**src/rtl/voice_mixer.sv**
```systemverilog
// voice_mixer
//   Collects one signed sample per voice each audio frame, pans every voice
//   into left/right with a 0..8 pan weight, sums the voices, applies an
//   unsigned master volume followed by an arithmetic right shift, and
//   saturates the result to signed 24 bits for the DAC.
//
// Ports
//   clk           hardware clock
//   rst_mix_n     asynchronous active-low reset
//   sample_req    1-cycle pulse, start collecting a frame (only honoured in IDLE)
//   voice_valid   voice sample offered
//   voice_ready   mixer accepts a voice sample this cycle (COLLECT)
//   voice_sample  signed sample of voice voice_idx
//   voice_idx     index of the voice expected next
//   msg_en/msg_addr/msg   configuration bus (volume and per-voice pan)
//   left/right    signed 24-bit mix, held between frames
//   out_valid     1-cycle pulse when left/right update
//   busy          frame in progress
//   overrun       sticky, sample_req seen while busy

// Per-voice pan register; reset to centre (4).
module voice_pan_reg (
  input  logic       clk,
  input  logic       rst_n,
  input  logic       we,
  input  logic [3:0] din,
  output logic [3:0] pan
);
  always_ff @(posedge clk or negedge rst_n) begin
    if (!rst_n)  pan <= 4'd4;
    else if (we) pan <= din;
  end
endmodule

module voice_mixer #(
  parameter int          VOICES    = 8,
  parameter int          IN_W      = 16,
  parameter int          VOL_SHIFT = 2,
  parameter logic [31:0] MSG_ADDR  = 32'hFFFF_FFFE
) (
  input  logic            clk,
  input  logic            rst_mix_n,
  input  logic            sample_req,
  input  logic            voice_valid,
  output logic            voice_ready,
  input  logic [IN_W-1:0] voice_sample,
  output logic [3:0]      voice_idx,
  input  logic            msg_en,
  input  logic [31:0]     msg_addr,
  input  logic [31:0]     msg,
  output logic [23:0]     left,
  output logic [23:0]     right,
  output logic            out_valid,
  output logic            busy,
  output logic            overrun
);

  // Sample * pan (0..8) needs IN_W+4 bits; summing VOICES terms adds clog2.
  localparam int ACC_W  = IN_W + 4 + $clog2(VOICES);
  // Accumulator times a zero-extended 8-bit volume (signed 9 bits).
  localparam int P_W    = ACC_W + 9;
  localparam int TERM_W = IN_W + 5;

  localparam logic signed [P_W-1:0] SAT_MAX = P_W'(32'sd8388607);
  localparam logic signed [P_W-1:0] SAT_MIN = P_W'(-32'sd8388608);

  typedef enum logic [1:0] {IDLE, COLLECT, SCALE, OUT} state_t;
  state_t state, state_nxt;

  // ---------------------------------------------------------------------
  // Configuration
  // ---------------------------------------------------------------------
  logic                    msg_hit;
  logic [3:0]              pan_din;
  logic [7:0]              vol;
  logic [VOICES-1:0]       pan_we;
  logic [VOICES-1:0][3:0]  pan;

  assign msg_hit = msg_en && (msg_addr == MSG_ADDR);
  assign pan_din = (msg[3:0] > 4'd8) ? 4'd8 : msg[3:0];

  always_ff @(posedge clk or negedge rst_mix_n) begin
    if (!rst_mix_n)            vol <= 8'd128;
    else if (msg_hit && msg[31]) vol <= msg[7:0];
  end

  // Out-of-range pan indices match no lane and are dropped naturally.
  genvar gi;
  generate
    for (gi = 0; gi < VOICES; gi++) begin : g_pan
      assign pan_we[gi] = msg_hit && !msg[31] && (msg[11:8] == 4'(gi));
      voice_pan_reg u_pan (
        .clk  (clk),
        .rst_n(rst_mix_n),
        .we   (pan_we[gi]),
        .din  (pan_din),
        .pan  (pan[gi])
      );
    end
  endgenerate

  // Pan of the voice being offered. A same-edge pan write lands after this
  // edge, so the acceptance sees the old value.
  logic [3:0] cur_pan;
  always_comb begin
    cur_pan = 4'd0;
    for (int i = 0; i < VOICES; i++)
      if (voice_idx == 4'(i)) cur_pan = pan[i];
  end

  // ---------------------------------------------------------------------
  // Per-voice weighting
  // ---------------------------------------------------------------------
  logic [3:0]               wl;
  logic signed [TERM_W-1:0] samp_x, wl_x, wr_x, term_l, term_r;
  logic signed [ACC_W-1:0]  acc_l, acc_r;
  logic                     accept, last_voice;

  assign wl     = 4'd8 - cur_pan;
  assign samp_x = TERM_W'($signed(voice_sample));
  assign wl_x   = $signed(TERM_W'(wl));
  assign wr_x   = $signed(TERM_W'(cur_pan));
  assign term_l = samp_x * wl_x;
  assign term_r = samp_x * wr_x;

  assign accept     = voice_valid && voice_ready;
  assign last_voice = (voice_idx == 4'(VOICES - 1));

  // ---------------------------------------------------------------------
  // FSM
  // ---------------------------------------------------------------------
  always_ff @(posedge clk or negedge rst_mix_n) begin
    if (!rst_mix_n) state <= IDLE;
    else            state <= state_nxt;
  end

  always_comb begin
    state_nxt = state;
    case (state)
      IDLE:    if (sample_req) state_nxt = COLLECT;
      COLLECT: if (accept && last_voice) state_nxt = SCALE;
      SCALE:   state_nxt = OUT;
      OUT:     state_nxt = IDLE;
      default: state_nxt = IDLE;
    endcase
  end

  assign voice_ready = (state == COLLECT);
  assign busy        = (state != IDLE);

  // ---------------------------------------------------------------------
  // Datapath
  // ---------------------------------------------------------------------
  logic signed [P_W-1:0] p_l, p_r, vol_x, sh_l, sh_r;

  assign vol_x = $signed(P_W'(vol));
  assign sh_l  = p_l >>> VOL_SHIFT;
  assign sh_r  = p_r >>> VOL_SHIFT;

  function automatic logic [23:0] sat24(input logic signed [P_W-1:0] v);
    if (v > SAT_MAX)      return 24'h7F_FFFF;
    else if (v < SAT_MIN) return 24'h80_0000;
    else                  return v[23:0];
  endfunction

  always_ff @(posedge clk or negedge rst_mix_n) begin
    if (!rst_mix_n) begin
      acc_l     <= '0;
      acc_r     <= '0;
      voice_idx <= 4'd0;
      p_l       <= '0;
      p_r       <= '0;
      left      <= 24'd0;
      right     <= 24'd0;
      out_valid <= 1'b0;
      overrun   <= 1'b0;
    end else begin
      out_valid <= (state == OUT);
      if (sample_req && state != IDLE) overrun <= 1'b1;

      case (state)
        IDLE: if (sample_req) begin
          acc_l     <= '0;
          acc_r     <= '0;
          voice_idx <= 4'd0;
        end
        COLLECT: if (accept) begin
          acc_l     <= acc_l + ACC_W'(term_l);
          acc_r     <= acc_r + ACC_W'(term_r);
          voice_idx <= last_voice ? 4'd0 : voice_idx + 4'd1;
        end
        SCALE: begin
          p_l <= P_W'(acc_l) * vol_x;
          p_r <= P_W'(acc_r) * vol_x;
        end
        OUT: begin
          left  <= sat24(sh_l);
          right <= sat24(sh_r);
        end
        default: ;
      endcase
    end
  end

endmodule

```
**config.mk**
```make
export PLATFORM = ihp-sg13g2
export DESIGN_NAME = voice_mixer
export DESIGN_NICKNAME = d
export VERILOG_FILES = /design/src/rtl/voice_mixer.sv
export SDC_FILE = /design/constraint.sdc
export NUM_CORES = 2
export LEC_CHECK = 0
export ABC_AREA = 1
export BUFFER_PORTS_ARGS = -buffer_cell sg13g2_buf_2
export CORE_MARGIN = 20
export CORE_UTILIZATION = 45
export DETAILED_ROUTE_END_ITERATION = 6
export PLACE_DENSITY = 0.57
export SYNTH_ARGS = -nofsm -noshare
export SYNTH_HDL_FRONTEND = slang
export SYNTH_SLANG_ARGS = --single-unit
```
**constraint.sdc**
```tcl
create_clock -name clk -period 8.1 [get_ports clk]
set_input_delay 0.81 -clock clk [delete_from_list [all_inputs] [get_ports clk]]
set_output_delay 0.81 -clock clk [all_outputs]
set_load 0.01 [all_outputs]
```
==> key figures <==
Worst setup path
  • Critical path data arrival time: 4.42 ns
  • Most frequent cell on the critical path: sg13g2_nand2_2
  • Worst setup path category: reg2reg
  • Worst setup SP type: flop
  • Largest stage delay, worst path: 0.53 ns
  • Startpoint of the lowest-slack register-to-register path: voice_idx[2]
  • Maximum net fanout on the critical path: 8
  • Critical Path Start: voice_idx[2]
  • Critical path's slowest cell: sg13g2_xor2_1
  • Data required time at the worst endpoint: 8.28 ns
  • Setup crit end kind: flop

Synth
  • Leading post-synthesis cells by cell area: sg13g2_dfrbpq_1, sg13g2_nand2_1, sg13g2_xnor2_1, sg13g2_xor2_1, sg13g2_o21ai_1
  • Total nets after synthesis: 4,582
  • Syn avg cell area: 11.07 µm²
  • Cells after synthesis: 4,497
  • Cell taking the most area after synthesis: sg13g2_dfrbpq_1
  • Warnings from Yosys: 1
  • Number of distinct library cells after synthesis: 35
  • Most instantiated cells after synthesis: sg13g2_nand2_1, sg13g2_inv_1, sg13g2_nor2_1
  • Cell with the most instances after synthesis: sg13g2_nand2_1
  • Post-Synthesis Cell Area: 0.04976 mm²
  • Synthesized flop and latch total: 200
  • Primary FF master, synth: sg13g2_dfrbpq_1
  • Portion of synthesized cell area occupied by the leading cell type: 19.69%
  • Register area share after synthesis: 19.69%

Route
  • Wire length the detailed router placed on Metal2: 48.00 mm
  • Wire length per cell: 21.63 µm
  • Number of nets still failing antenna checks after routing: 0
  • Metal3 wire len: 51.25 mm
  • First drt pass iteration count: 5
  • Violation count after the first detailed-routing iteration: 905
  • Overall via count from detail_route: 26,126
  • Post-DR vias/cell: 5.610
  • Final routed wirelength across all metal layers: 100.7 mm
  • Detail Route Metal4 WL: 1.486 mm
  • DRC violations left: 0

Timing
  • Sum Neg Setup Slack: 0 ns
  • Final setup violation count: 0
  • Period minus WS final: 4.238 ns
  • Pins over their fanout limit: 1
  • Slew at the pin closest to its max-slew limit: 0.5262 ns
  • Final worst-path cycle share: 52.32%
  • Number of failing hold endpoints at the final stage: 0
  • Maximum frequency from static timing analysis: 236.0 MHz
  • Number of slew-limit violations in the final report: 0
  • Setup repair after global routing missed its margin: no
  • Worst setup skew after layout: 0.01717 ns
  • Headroom to the max-slew limit: 79.02%

Hold path
  • Worst hold path startpoint: overrun
  • Min-delay worst type: reg2reg

Clock network
  • Clock sink count: 200
  • Buffer levels on the longest clock path: 3
  • Clock tree from TritonCTS: done
  • Count of buffers added by post-CTS timing repair for setup: 0
  • Count of H-tree levels built during CTS: 5
  • Post-cts hold buffer count: 0
  • Clock-pin transition on the worst setup and hold timing paths: 0.02 ns
  • Clock insertion delay at the later pin of the skew report: 0.32 ns
  • Clock Tree Root: sg13g2_buf_16
  • Number of CTS-inserted buffers: 49
  • Count of instances resized after the clock tree is built: 0

Run
  • Maximum capacitance violations: 0

GRT
  • Wire length of the first global-routing pass: 158.9 mm
  • Number of global-route vias before repair: 26,522
  • Largest net degree at the start of global routing: 17
  • Antenna violations before repair: 0
  • Total global routing track utilization: 9.470%
  • Overflow after GRT: 0

Placement
  • Number of placed cells counting well taps: 4,600
  • Final weighted congestion of routability-driven global placement: 0.5300
  • Sum of net half-perimeters after detailed placement: 86.40 mm
  • Count of input and output buffers: 121

Floorplanning
  • Area of the placeable core: 0.1092 mm²
  • DIE HEIGHT: 372.5 µm
  • Area enclosed by the die boundary: 0.1388 mm²
  • I/O pin cnt: 141
  • Initial core utilization: 45.56%
  • Well Taps: 0
  • Floorplan row count: 87
  • Die Wd: 372.5 µm

Pwr
  • Worst voltage drop across the vdd grid: 6.658 mV
  • Lkg Pwr: 3741 nW
  • Power density normalized to cell area: 121.9 mW/mm²

Layout
  • Fraction of layout cells with a size suffix above 1: 6.463%
  • Antenna diodes: 0
  • Area grow syn2layout: 4.992%
  • Final net count: 4,736
  • Fill cells: 7,033
  • Non-filler cells, final: 4,657

Outcome
  • Status: finished, violations left
  • Violated checks: max-fanout violations
cell families (layout without fill, tap and decap cells):
group / after synthesis / in the layout / share of synthesized area [%]
XOR/XNOR: 748 / 748 / 21.82
buffers and inverters: 720 / 880 / 10.26
AO/OA/AOI/OAI: 772 / 772 / 14.93
flip-flops: 200 / 200 / 19.69
multiplexers: 5 / 5 / 0.1823
AND/OR/NAND/NOR: 2052 / 2052 / 33.12
placed cells by master (no fill, tap or decap), types with 6 or more instances in the layout:
cell type	instances
sg13g2_nand2_2	95
sg13g2_buf_2	121
sg13g2_a22oi_1	33
sg13g2_inv_4	6
sg13g2_nor2b_1	106
sg13g2_inv_1	504
sg13g2_xnor2_1	387
sg13g2_or2_1	25
sg13g2_nor3_1	24
sg13g2_nor2_1	446
sg13g2_buf_16	49
sg13g2_nand3b_1	11
sg13g2_inv_2	7
sg13g2_a21oi_1	269
sg13g2_xor2_1	361
sg13g2_and2_1	106
sg13g2_nand4_1	25
sg13g2_dfrbpq_1	200
sg13g2_buf_1	192
sg13g2_nor4_1	6
sg13g2_nand3_1	167
sg13g2_a21o_1	93
sg13g2_nand2_1	913
sg13g2_o21ai_1	372
sg13g2_nor2_2	10
sg13g2_nand2b_1	108
final timing paths:
kind | endpoint | slack (ns) | depth (start not counted)
max | acc_l[22] | 3.86 | 35
min | overrun | 0.28 | 1
max reg2reg | acc_l[22] | 3.86 | 35
min reg2reg | overrun | 0.28 | 1
max in group asynchronous | p_r[30] | 5.84 | 7
min in group asynchronous | overrun | 0.74 | 1
state kept, by name, indices dropped and copies added (netlist names):
signal,flops
acc_r,23
p_r,29
out_valid,1
left,24
right,24
vol,8
voice_idx,4
acc_l,23
overrun,1
state,2
p_l,29
g_pan.u_pan.pan,32
layout make-up:
| type | instances | area, µm² | share of cell area, % |
|---|---|---|---|
| multi-input combinational | 3577 | 34860 | 66.72 |
| sequential | 200 | 9798 | 18.75 |
| timing repair buffer | 313 | 2491 | 4.768 |
| clock inverter | 8 | 43.55 | 0.08335 |
| inverter | 510 | 2834 | 5.425 |
| clock buffer | 49 | 2223 | 4.254 |
critical path, delay by kind of cell, from the launching register on:
kind / cells / cell delay (ns)
flip-flops: 1 / 0.22
AO/OA/AOI/OAI: 1 / 0.11
AND/OR/NAND/NOR: 26 / 2.32
buffers and inverters: 4 / 0.56
XOR/XNOR: 4 / 0.90
metal layers:
| layer | track usage [%] | vias to the layer above | share of wire (%) |
|---|---|---|---|
| Metal5 | 0 | - | 0.0060 |
| Metal4 | 0.01522 | 4 | 1.5 |
| Metal3 | 17.82 | 250 | 51 |
| Metal2 | 20.18 | 11413 | 48 |
| Metal1 | - | 14459 | - |
metrics by stage:
step	worst slack [ns]	instance area [µm²]	total power, mW	hold slack, ns	utilization [%]
after floorplan	4.869	49760	4.495	0.2658	-
after global placement	3.872	49980	5.107	0.2746	45.75
after detailed placement	3.874	49980	5.143	0.2761	45.75
after CTS	3.785	52250	6.403	0.2772	47.83
after global routing	3.319	52250	6.862	0.2958	47.83
final	3.862	52250	6.367	0.2829	47.83
report_power, final:
part	switching (mW)	internal [mW]
Sequential	0.178	1.77
Combinational	1.92	1.25
Clock	0.358	0.879
Total	2.46	3.90
(Power assumes the default switching activity.)
